[src/rtl/lab_seq_pkg.sv]
// Shared definitions for the lab's sequential blocks: FSM state encoding and
// the bit-counter width helper.
package lab_seq_pkg;

    // Frame states. ST_PAR is only reachable in a parity-checking build.
    typedef enum logic [1:0] {
        ST_IDLE  = 2'd0,
        ST_SHIFT = 2'd1,
        ST_PAR   = 2'd2
    } state_e;

    // Counter width able to hold 0..WIDTH+1 accepted bits.
    function automatic int cnt_width(input int width);
        return $clog2(width + 2);
    endfunction

endpackage

[src/rtl/dff_sync.sv]
// Single-bit D flip-flop cell with synchronous active-high clear and enable.
// Clear has priority over enable.
module dff_sync (
    input  logic clk,
    input  logic clr_i,
    input  logic en_i,
    input  logic d_i,
    output logic q_o
);

    logic q_q;

    // Storage bit: clear first, then load when enabled, otherwise hold.
    // NOTE: sequential state is written with <= so every flop samples the
    // pre-edge value of its neighbour; with = a shift chain would collapse.
    always_ff @(posedge clk) begin
        if (clr_i) begin
            q_q <= 1'b0;
        end else if (en_i) begin
            q_q <= d_i;
        end
    end

    assign q_o = q_q;

endmodule

[src/rtl/sipo_deser.sv]
// Serial-in/parallel-out deserializer, MSB first. Qualified bits shift into a
// WIDTH-long chain of dff_sync cells; a completed frame is presented on pout
// with a one-cycle pout_valid pulse.
// Build option: define PARITY_CHECK_EN to append and check an even-parity bit
// after the data bits of every frame.
module sipo_deser
    import lab_seq_pkg::*;
#(
    parameter  int WIDTH = 8,
    localparam int CNT_W = cnt_width(WIDTH)
) (
    input  logic             clk,
    input  logic             clr,
    input  logic             sin,
    input  logic             sin_valid,
    input  logic             flush,
    output logic [WIDTH-1:0] pout,
    output logic             pout_valid,
    output logic             parity_err,
    output logic             busy,
    output logic [CNT_W-1:0] bit_cnt
);

    state_e           state_q;
    logic [CNT_W-1:0] bit_cnt_q;
    logic [CNT_W-1:0] bit_cnt_d;
    logic [WIDTH-1:0] pout_q;
    logic             pout_valid_q;
    logic             parity_err_q;

    logic [WIDTH-1:0] shreg;
    logic [WIDTH-1:0] word_d;
    logic             accept;
    logic             shift_en;
    logic             complete;
    logic             cell_clr;
    logic             parity_err_d;

    // Qualify the incoming bit and decide whether this edge shifts, completes
    // a frame, or both.
    // NOTE: every signal gets a value on every path through always_comb, so
    // no latch can be inferred.
    always_comb begin
        accept    = sin_valid & ~flush;
        bit_cnt_d = bit_cnt_q + 1'b1;
`ifdef PARITY_CHECK_EN
        // Data is complete in shreg; the bit arriving in ST_PAR is parity.
        complete     = accept & (state_q == ST_PAR);
        shift_en     = accept & (state_q != ST_PAR);
        word_d       = shreg;
        parity_err_d = (^shreg) ^ sin;
`else
        // The last data bit goes straight to pout, bypassing the chain.
        complete     = accept & (bit_cnt_q == CNT_W'(WIDTH - 1));
        shift_en     = accept;
        word_d       = {shreg[WIDTH-2:0], sin};
        parity_err_d = 1'b0;
`endif
        cell_clr = clr | flush | complete;
    end

`ifndef PARITY_CHECK_EN
    // The oldest bit shifts out of the word on completion and is never read.
    logic unused_msb;
    assign unused_msb = shreg[WIDTH-1];
`endif

    // Shift register built as a literal chain of D cells, cell 0 takes sin.
    // NOTE: the chain is cleared through the cells' synchronous clear on
    // reset, flush and completion, so a new frame always starts from zero.
    for (genvar i = 0; i < WIDTH; i++) begin : g_cell
        if (i == 0) begin : g_head
            dff_sync u_cell (
                .clk   (clk),
                .clr_i (cell_clr),
                .en_i  (shift_en),
                .d_i   (sin),
                .q_o   (shreg[0])
            );
        end else begin : g_body
            dff_sync u_cell (
                .clk   (clk),
                .clr_i (cell_clr),
                .en_i  (shift_en),
                .d_i   (shreg[i-1]),
                .q_o   (shreg[i])
            );
        end
    end

    // Frame FSM with bit counter and registered outputs; clr beats flush,
    // flush beats an incoming bit.
    always_ff @(posedge clk) begin
        if (clr) begin
            state_q      <= ST_IDLE;
            bit_cnt_q    <= '0;
            pout_q       <= '0;
            pout_valid_q <= 1'b0;
            parity_err_q <= 1'b0;
        end else begin
            pout_valid_q <= 1'b0;
            if (flush) begin
                state_q   <= ST_IDLE;
                bit_cnt_q <= '0;
            end else if (complete) begin
                state_q      <= ST_IDLE;
                bit_cnt_q    <= '0;
                pout_q       <= word_d;
                pout_valid_q <= 1'b1;
                parity_err_q <= parity_err_d;
            end else if (accept) begin
                bit_cnt_q <= bit_cnt_d;
                state_q   <= (bit_cnt_d == CNT_W'(WIDTH)) ? ST_PAR : ST_SHIFT;
            end
        end
    end

    assign pout       = pout_q;
    assign pout_valid = pout_valid_q;
    assign parity_err = parity_err_q;
    assign busy       = (state_q != ST_IDLE);
    assign bit_cnt    = bit_cnt_q;

endmodule
[config.mk]
export PLATFORM = ihp-sg13g2
export DESIGN_NAME = sipo_deser
export DESIGN_NICKNAME = d
export VERILOG_FILES = /design/src/rtl/lab_seq_pkg.sv /design/src/rtl/dff_sync.sv /design/src/rtl/sipo_deser.sv
export SDC_FILE = /design/constraint.sdc
export NUM_CORES = 1
export LEC_CHECK = 0
export BUFFER_PORTS_ARGS = -buffer_cell sg13g2_buf_4
export CELL_PAD_IN_SITES_DETAIL_PLACEMENT = 1
export CELL_PAD_IN_SITES_GLOBAL_PLACEMENT = 1
export CORE_MARGIN = 20
export CORE_UTILIZATION = 39
export DETAILED_ROUTE_END_ITERATION = 12
export MAX_ROUTING_LAYER = Metal4
export PLACE_DENSITY_LB_ADDON = 0.05
export SLEW_MARGIN = 15
export SYNTH_ARGS = -nofsm -noshare
export SYNTH_HDL_FRONTEND = slang
export SYNTH_SLANG_ARGS = --single-unit
[constraint.sdc]
create_clock -name clk -period 0.9 [get_ports clk]
set_input_delay 0.045 -clock clk [delete_from_list [all_inputs] [get_ports clk]]
set_output_delay 0.045 -clock clk [all_outputs]
set_load 0.005 [all_outputs]
==> impl_metrics.csv, run 1 <==
group,metric,value,unit
status,status,"finished clean",
detailed_routing,drc_errors,0,
setup_path,cp.arrival,0.97,ns
detailed_routing,vias_per_cell,4.61,
sta,finClkSkew,0.0101,ns
logic_synthesis,synth.mux.area_fraction,8.06,%
detailed_routing,final_antenna_net_count,0,
logic_synthesis,syn_inst,95,
setup_path,r2r_cells,5,
logic_synthesis,synth_cell_types,21,
clock_tree,htreeDepth,2,
setup_path,startpoint_type,"input port",
sta,final_hold_viol_count,0,
die,io_pins,20,
die,floorplan.die_area,11700,um^2
detailed_routing,drt-metal2-wl,1800,um
final_layout,insertedDiodeCount,0,
setup_path,rr_startpoint,"bit_cnt[2]",
sta,rsz0062_at_grt,"true",
die,fp.dieH,108,um
grt,grt_overflow,0,
detailed_routing,first_pass_iters,4,
setup_path,worstSetupEndpointType,"flop",
die,nWellTaps,0,
power_and_ir_drop,power_switching_share,15.2,%
clock_tree,clk_root_buffer_cell,"buf_2",
clock_tree,clk_pin_slew,0.08,ns
clock_tree,insertion_delay,0.21,ns
setup_path,r2r_end,"g_cell[4].g_body.u_cell.q_o",
sta,drv_slew,0,
logic_synthesis,synth_simple_gate_area_share,22.1,%
sta,drv_fanout,0,
logic_synthesis,seq_area_frac_synth,59.8,%
sta,min_period,0.879,ns
grt,antenna_found_initial,0,
power_and_ir_drop,p_int,1.48,mW
grt,grt_pass1_wl,5000,um
setup_path,required,0.99,ns
power_and_ir_drop,pwr-share-comb,4.5,%
final_layout,synthToLayoutAreaGrowth,34.6,%
run,cap_violations,0,
sta,worst_slack,0.0208,ns
place,port_buffers,18,
detailed_routing,dr_total_vias,710,
place,gp_congestion,0.601,
clock_tree,cts_buffers,5,
setup_path,path_class,"in2reg",
sta,slew_headroom,94.0,%
logic_synthesis,synthXorXnorAreaFrac,2.42,%
die,start_util,41.4,%
power_and_ir_drop,clkPwrFrac,20.0,%
detailed_routing,avgRoutedWirePerCell,20.1,um
logic_synthesis,synth-seq-cells,22,
detailed_routing,wirelength,3100,um
logic_synthesis,ys_warn_count,1,
place,placed_area,2290,um^2
min_path,min-delay-start,"sin_valid",
place,pre_cts_slack,-0.00350,ns
detailed_routing,dr_wl_metal3,1300,um
place,dp_hpwl,2350,um
final_layout,fin_nets,158,
detailed_routing,wl_metal4,0,um
detailed_routing,first_iter_violations,36,
logic_synthesis,syn_area_per_cell,19.0,um^2
die,std_cell_rows,17,
min_path,hp-class,"in2reg",
clock_tree,cts_tree,"built",
clock_tree,cts_sinks,22,
clock_tree,clock_path_buffers,2,
grt,grt_usage,5.84,%
min_path,min_path_cells,3,
sta,max_freq,1.14,GHz
final_layout,fillers,291,
sta,finalSetupViolations,0,
logic_synthesis,synth_comb_area_leader,"simple AND/OR/NAND/NOR gates",
power_and_ir_drop,p_leak,119,nW
power_and_ir_drop,p_sw,0.266,mW
setup_path,cp_max_fo,3,
sta,min_period_over_period,97.7,%
final_layout,fin_area,2430,um^2
min_path,min_to,"state_q[0]",
setup_path,r2r_slack,0.03,ns
grt,grt_max_degree,9,
logic_synthesis,synth-compound-area-share,4.03,%
final_layout,layout-drive-gt1-share,21.4,%
power_and_ir_drop,p_per_area,721,nW/um^2
die,core,4350,um^2
die,die_w,108,um
power_and_ir_drop,seqPwrFrac,75.4,%
logic_synthesis,syn_area,1800,um^2
final_layout,fin_util,55.8,%
power_and_ir_drop,ir_drop,3.59,mV
grt,grt_pass1_vias,815,
sta,worst_pin_slew,0.151,ns
power by group through the flow:
stage	Combinational, mW	Sequential [mW]	Clock, mW
floorplan	0.0391	1.35	0
global placement	0.0677	1.35	0
detailed placement	0.0695	1.35	0
CTS	0.0729	1.32	0.368
global route	0.0909	1.31	0.411
finish	0.0793	1.32	0.350
what timing repair did:
action | CTS | global route
gates resized for setup | 0 | 4
hold buffers | 1 | 2
endpoints found under the setup margin | 10 | 10
setup buffers | 0 | 2
pin swaps | 1 | 4
hold endpoints to repair | 1 | 2
sequential cells by signal, summed over array words and instances, names as in the netlist:
signal / count
pout: 8
bit_cnt: 4
pout_valid: 1
state_q: 2
g_cell.g_body.u_cell.q_o: 6
g_cell.g_head.u_cell.q_o: 1
synth_stat cells:
| cell type | number | share of area [%] |
|---|---|---|
| buf_2 | 1 | 0.50 |
| or2_1 | 2 | 1.0 |
| nand3_1 | 1 | 0.50 |
| xnor2_1 | 2 | 1.6 |
| buf_1 | 5 | 2.0 |
| a21oi_1 | 7 | 3.5 |
| o21ai_1 | 1 | 0.50 |
| and2_1 | 4 | 2.0 |
| inv_1 | 1 | 0.30 |
| nor2b_1 | 23 | 12 |
| and3_1 | 1 | 0.70 |
| tiehi | 1 | 0.40 |
| tielo | 1 | 0.40 |
| dfrbpq_1 | 22 | 60 |
| nand4_1 | 1 | 0.60 |
| mux2_1 | 8 | 8.1 |
| nand2_1 | 1 | 0.40 |
| xor2_1 | 1 | 0.81 |
| nor4_1 | 1 | 0.60 |
| nor2_2 | 1 | 0.60 |
| nor2_1 | 10 | 4.0 |
per-stage QoR:
step	cells	total power [mW]	hold slack [ns]	setup TNS [ns]
2_1_floorplan	116	1.39	0.105	-0.000882
3_3_place_gp	141	1.41	0.194	0
3_5_place_dp	141	1.42	0.197	-0.00777
4_1_cts	150	1.76	0.00349	-0.00503
5_1_grt	154	1.82	0.0289	-0.299
6_report	154	1.75	0.0298	0
critical path: stages:
cell           delay, ns
dlygate4sd3_1       0.37
buf_4               0.08
or2_1               0.12
nor2_2              0.08
buf_2               0.12
mux2_1              0.16
metal layers:
metal	GRT usage, %	share of wire, %
Metal2	10.5	58
Metal3	6.74	42
Metal4	0	0
Metal5	-	0
layout make-up:
cell class	count	area, um^2	share of cell area [%]
clock buffers	6	52.6	2.17
clock inverters	2	10.9	0.449
inverters	1	5.44	0.224
multi-input cells	64	666	27.4
flip-flops and latches	22	1080	44.7
tie cells	23	167	6.88
repair buffers	36	441	18.2
cell usage in the layout, fill, tap and decap left out:
| cell type | count |
|---|---|
| nand2_1 | 1 |
| mux2_1 | 8 |
| nor2_1 | 8 |
| nand4_1 | 1 |
| o21ai_1 | 1 |
| nor4_1 | 1 |
| tielo | 1 |
| tiehi | 22 |
| nand3_1 | 1 |
| dlygate4sd3_1 | 3 |
| a21oi_1 | 7 |
| buf_1 | 12 |
| nor2b_1 | 23 |
| and2_1 | 4 |
| or2_1 | 2 |
| nor2_2 | 3 |
| and3_1 | 1 |
| inv_1 | 3 |
| buf_8 | 1 |
| buf_2 | 8 |
| xor2_1 | 1 |
| dfrbpq_1 | 19 |
| buf_4 | 18 |
| xnor2_1 | 2 |
| dfrbpq_2 | 3 |
worst max path at each step:
stage | startpoint | end | slack, ns | cells after the start
global placement | bit_cnt[2] | g_cell[2].g_body.u_cell.q_o | 0.03 | 5
CTS | bit_cnt[1] | g_cell[6].g_body.u_cell.q_o | -0.003 | 5
global route | bit_cnt[2] | g_cell[2].g_body.u_cell.q_o | -0.05 | 5
detailed placement | bit_cnt[2] | g_cell[2].g_body.u_cell.q_o | -0.004 | 5
finish | flush | pout[2] | 0.02 | 6
floorplan | bit_cnt[1] | pout[0] | -0.0001 | 3
cells by family (layout without fill, tap and decap cells):
group           count (synthesis)  count (layout)
simple gates                   45              45
flops                          22              22
compound gates                  8               8
mux                             8               8
buf+inv                         7              45
xor+xnor                        3               3
other cells                     2              23
Note: power is estimated with default switching activity, not from simulation.
==> run 2, diff against run 1 <==
Settings changed: CORE_UTILIZATION 39 to 40, SYNTH_HIERARCHICAL from default to 1.
==> impl_metrics.csv, run 2 <==
group,metric,value,unit
detailed_routing,first_iter_violations,28,
final_layout,insertedDiodeCount,0,
power_and_ir_drop,p_sw,0.260,mW
detailed_routing,wirelength,3110,um
status,status,"finished clean",
detailed_routing,dr_total_vias,732,
logic_synthesis,syn_area,1910,um^2
final_layout,largest_register_ff_count,8,
sta,min_period_over_period,96.2,%
logic_synthesis,synth.mux.area_fraction,7.68,%
logic_synthesis,ys_warn_count,10,
power_and_ir_drop,p_per_area,712,nW/um^2
sta,min_period,0.866,ns
setup_path,path_class,"reg2reg",
logic_synthesis,synth_area_leaders,"dfrbpq_1 56%, nor2b_1 8.1%, mux2_1 6.6%",
die,start_util,43.4,%
logic_synthesis,syn_inst,102,
logic_synthesis,synth_top_cell_by_area,"dfrbpq_1",
logic_synthesis,synth_cell_types,23,
setup_path,required,0.99,ns
die,io_pins,20,
detailed_routing,vias_per_cell,4.88,
power_and_ir_drop,p_int,1.47,mW
sta,drv_slew,0,
sta,worst_pin_slew,0.136,ns
power_and_ir_drop,ir_drop,4.21,mV
logic_synthesis,synth-seq-cells,22,
clock_tree,insertion_delay,0.20,ns
setup_path,cp_max_fo,7,
final_layout,final_cell_count_no_fill,150,
sta,finalSetupViolations,0,
grt,grt_max_degree,9,
grt,grt_usage,5.63,%
place,port_buffers,18,
sta,max_freq,1.15,GHz
final_layout,fin_nets,155,
logic_synthesis,synth-compound-area-share,5.31,%
run,cap_violations,0,
logic_synthesis,seq_area_frac_synth,56.3,%
grt,grt_pass1_wl,5200,um
setup_path,cp-startpoint,"bit_cnt[2]",
grt,grt_pass1_vias,867,
min_path,hp-class,"in2reg",
clock_tree,htreeDepth,2,
place,placed_area,2350,um^2
place,dp_hpwl,2510,um
place,pre_cts_slack,0.0294,ns
setup_path,r2r_slack,0.03,ns
die,std_cell_rows,17,
die,core,4410,um^2
power_and_ir_drop,p_leak,122,nW
logic_synthesis,synth_comb_area_leader,"simple AND/OR/NAND/NOR gates",
final_layout,layout-drive-gt1-share,24.0,%
sta,finClkSkew,0.00848,ns
logic_synthesis,syn_area_per_cell,18.8,um^2
setup_path,worstSetupEndpointType,"flop",
setup_path,r2r_cells,4,
logic_synthesis,synth_commonest_cells,"22 x dfrbpq_1, 17 x nor2b_1, 8 x nand2_1, 8 x nand2b_1, 8 x tiehi",
final_layout,synthToLayoutAreaGrowth,26.7,%
clock_tree,postCtsSetupBuffers,0,
die,floorplan.die_area,11900,um^2
place,gp_congestion,0.603,
detailed_routing,final_antenna_net_count,0,
setup_path,critPathCapture,"pout[3]",
die,die_w,109,um
power_and_ir_drop,clkPwrFrac,19.3,%
clock_tree,cts_buffers,5,
clock_tree,clk_root_buffer_cell,"buf_2",
final_layout,final_cell_mix,"22 x dfrbpq_1, 22 x tiehi, 18 x buf_4, 17 x nor2b_1, 9 x buf_1",
final_layout,fillers,299,
setup_path,rr_startpoint,"bit_cnt[2]",
die,fp.dieH,109,um
logic_synthesis,synth.top_cell.area_share,56.3,%
logic_synthesis,synth_simple_gate_area_share,22.4,%
logic_synthesis,ys.flop_type,"dfrbpq_1",
detailed_routing,first_pass_iters,4,
clock_tree,cts_sinks,22,
detailed_routing,drc_errors,0,
logic_synthesis,synthXorXnorAreaFrac,2.27,%
logic_synthesis,yosysMostFrequentCell,"dfrbpq_1",
die,nWellTaps,0,
grt,grt_overflow,0,
sta,slew_headroom,94.6,%
sta,worst_slack,0.0339,ns
final_layout,fin_area,2430,um^2
sta,final_hold_viol_count,0,
sta,rsz0062_at_grt,"true",
clock_tree,clk_pin_slew,0.07,ns
grt,antenna_found_initial,0,
detailed_routing,avgRoutedWirePerCell,20.7,um
setup_path,startpoint_type,"flop",
power_and_ir_drop,power_switching_share,15.1,%
clock_tree,cts_tree,"built",
power_and_ir_drop,seqPwrFrac,76.2,%
sta,drv_fanout,0,
power_and_ir_drop,pwr-share-comb,4.5,%
clock_tree,clock_path_buffers,2,
setup_path,cp.arrival,0.95,ns
setup_path,r2r_end,"pout[3]",
place,place_inst,142,
## run 2: cell types whose count changed after synthesis, moves of 6 or more
cell      before  now
nand2b_1       0    8
nor2b_1       23   17
a21oi_1        7    0
a21oi_2        0    7
tiehi          1    8
nand2_1        1    8
## run 2: what timing repair did
| item | CTS | global route |
|---|---|---|
| gates resized for setup | 0 | 0 |
| hold buffers | 0 | 1 |
| endpoints found under the setup margin | 0 | 11 |
| hold endpoints to repair | 0 | 1 |
## run 2: how the worst min path moves through the flow
stage | startpoint | end | depth (start not counted)
2_1_floorplan | sin | g_cell[0].g_head.u_cell/q_o | 2
3_3_place_gp | sin | g_cell[0].g_head.u_cell/q_o | 3
3_5_place_dp | sin | g_cell[0].g_head.u_cell/q_o | 3
4_1_cts | sin | g_cell[0].g_head.u_cell/q_o | 3
5_1_grt | flush | pout_valid | 3
6_report | flush | pout_valid | 3
## run 2: power groups by stage
stage	combinational, mW	clock [mW]	sequential [mW]
3_5_place_dp	0.0726	0	1.34
3_3_place_gp	0.0724	0	1.34
2_1_floorplan	0.0408	0	1.34
6_report	0.0772	0.334	1.32
4_1_cts	0.0732	0.347	1.31
5_1_grt	0.0855	0.387	1.31
## run 2: layout make-up
class	count	area, um^2	share of cell area [%]
inverters	1	5.44	0.224
clock inverters	2	10.9	0.449
repair buffers	31	399	16.5
flip-flops and latches	22	1080	44.4
tie cells	23	167	6.88
multi-input cells	66	720	29.7
clock buffers	5	45.4	1.87
## run 2: cell families after synthesis
| kind of cell | after synthesis |
|---|---|
| muxes | 8 |
| and+or+nand+nor | 48 |
| AOI/OAI and AO/OA | 7 |
| other | 9 |
| xor gates and xnor gates | 3 |
| buffers and inverters | 5 |
| DFF | 22 |
## run 2: routing by layer
metal   track usage [%]  routed length, um  vias up
Metal5                -                  0        -
Metal4                0                  3        0
Metal3             6.69               1410        2
Metal2             9.84               1690      320
Metal1                -                  -      410
## run 2: through the flow
stage / hold slack (ns) / total power [mW] / util (%) / TNS, ns
after floorplan: 0.157 / 1.38 / - / -0.397
after global placement: 0.223 / 1.42 / 53.4 / 0
after detailed placement: 0.227 / 1.42 / 53.4 / 0
after CTS: 0.00602 / 1.74 / 54.6 / 0
after global routing: 0.0553 / 1.78 / 55.0 / -0.00605
final: 0.0682 / 1.73 / 55.0 / 0
## run 2: worst max-delay path, cell delays in order, from the launching register on
cell,delay [ns]
dfrbpq_1,0.20
nor2b_1,0.09
and4_2,0.19
buf_8,0.10
mux2_2,0.17
==> run 3, diff against run 2 <==
Clock period 0.9 ns to 0.93 ns, I/O delays scaled along.
==> impl_metrics.csv, run 3 (synthesis gave the netlist of run 2 again) <==
group,metric,value,unit
detailed_routing,first_pass_iters,3,
die,nWellTaps,0,
grt,antenna_found_initial,0,
clock_tree,clk_pin_slew,0.07,ns
sta,finalSetupTns,0,ns
sta,finClkSkew,0.00720,ns
final_layout,final_cell_mix,"22 x dfrbpq_1, 22 x tiehi, 18 x buf_4, 17 x nor2b_1, 9 x buf_1",
final_layout,insertedDiodeCount,0,
die,die_w,109,um
place,dp_hpwl,2560,um
sta,rsz0062_at_grt,"false",
clock_tree,clk_root_buffer_cell,"buf_2",
power_and_ir_drop,ir_drop,3.19,mV
power_and_ir_drop,p_leak,123,nW
detailed_routing,drc_errors,0,
sta,max_freq,1.17,GHz
die,fp.dieH,109,um
final_layout,synthToLayoutAreaGrowth,25.8,%
final_layout,final_cell_count_no_fill,149,
die,floorplan.die_area,11900,um^2
setup_path,cp_max_fo,7,
detailed_routing,dr_total_vias,726,
clock_tree,insertion_delay,0.20,ns
sta,final_hold_viol_count,0,
sta,drv_fanout,0,
die,start_util,43.4,%
clock_tree,htreeDepth,2,
grt,grt_usage,5.79,%
die,std_cell_rows,17,
detailed_routing,first_iter_violations,24,
die,io_pins,20,
clock_tree,cts_sinks,22,
grt,grt_pass1_wl,5340,um
final_layout,layout-drive-gt1-share,24.2,%
clock_tree,clock_path_buffers,2,
sta,drv_slew,0,
run,cap_violations,0,
detailed_routing,vias_per_cell,4.87,
place,place_inst,141,
setup_path,required,1.01,ns
clock_tree,cts_buffers,5,
final_layout,largest_register_ff_count,8,
min_path,min-delay-start,"flush",
grt,grt_overflow,0,
setup_path,rr_startpoint,"bit_cnt[2]",
clock_tree,cts_tree,"built",
setup_path,worstSetupEndpointType,"flop",
min_path,hp-class,"in2reg",
sta,min_period,0.857,ns
status,status,"finished clean",
detailed_routing,wirelength,3150,um
clock_tree,postCtsSetupBuffers,0,
setup_path,path_class,"reg2reg",
detailed_routing,final_antenna_net_count,0,
sta,finalSetupViolations,0,
grt,grt_pass1_vias,857,
power_and_ir_drop,p_per_area,687,nW/um^2
sta,slew_headroom,93.2,%
setup_path,cp.arrival,0.94,ns
setup_path,startpoint_type,"flop",
grt,grt_max_degree,9,
final_layout,fin_nets,154,
detailed_routing,avgRoutedWirePerCell,21.1,um
power_and_ir_drop,finalPower,1.65,mW
final_layout,fin_util,54.6,%
place,gp_congestion,0.602,
sta,min_period_over_period,92.1,%
sta,worst_pin_slew,0.170,ns
setup_path,cp-startpoint,"bit_cnt[2]",
die,core,4410,um^2
place,port_buffers,18,
run 3: changes by cell type in the layout (fill, tap and decap cells not counted):
cell,change
buf_8,-1
nand2b_2,+1
nand2b_1,-1
run 3: through the flow:
step / worst slack (ns) / instance area [um^2] / hold WS, ns
2_1_floorplan: -0.0281 / 2020 / 0.158
3_3_place_gp: 0.0457 / 2330 / 0.233
3_5_place_dp: 0.0235 / 2330 / 0.236
4_1_cts: 0.00793 / 2380 / 0.0158
5_1_grt: 0.0212 / 2410 / 0.0663
6_report: 0.0734 / 2410 / 0.0849
run 3: worst max-delay path, stage by stage (launching register included):
cell and delay [ns]:
dfrbpq_1 0.19, nor2b_1 0.09, and4_2 0.19, buf_8 0.10, mux2_2 0.17
run 3: layout make-up:
| type | instances | area [um^2] |
|---|---|---|
| fill | 298 | 2000 |
| sequential | 22 | 1080 |
| multi-input combinational | 66 | 726 |
| timing repair buffer | 30 | 376 |
| tie | 23 | 167 |
| clock buffer | 5 | 45.4 |
| clock inverter | 2 | 10.9 |
| inverter | 1 | 5.44 |
run 3: repair_timing:
| item | 4_1_cts | 5_1_grt |
|---|---|---|
| hold endpoints to repair | 0 | 1 |
| hold buffers | 0 | 1 |
| resized for setup | 0 | 2 |
| setup endpoints to repair | 0 | 11 |
run 3: final timing paths:
| kind | to | slack (ns) | depth (start not counted) |
|---|---|---|---|
| max | pout[3] | 0.07 | 4 |
| min | pout_valid | 0.08 | 3 |
| max reg2reg | pout[3] | 0.07 | 4 |
| min reg2reg | state_q[1] | 0.31 | 2 |
run 3: power breakdown:
part,switching (mW),internal [mW]
Clock,0.195,0.114
Sequential,0.00148,1.27
Combinational,0.0409,0.0295
run 3: routing by layer:
layer   track usage [%]  share of wire, %  up-vias  wire, um
Metal1                -                 -      408         -
Metal2             10.4                57      316      1810
Metal3             6.63                42        2      1330
Metal4                0              0.41        0        13
Metal5                -                 0        -         0
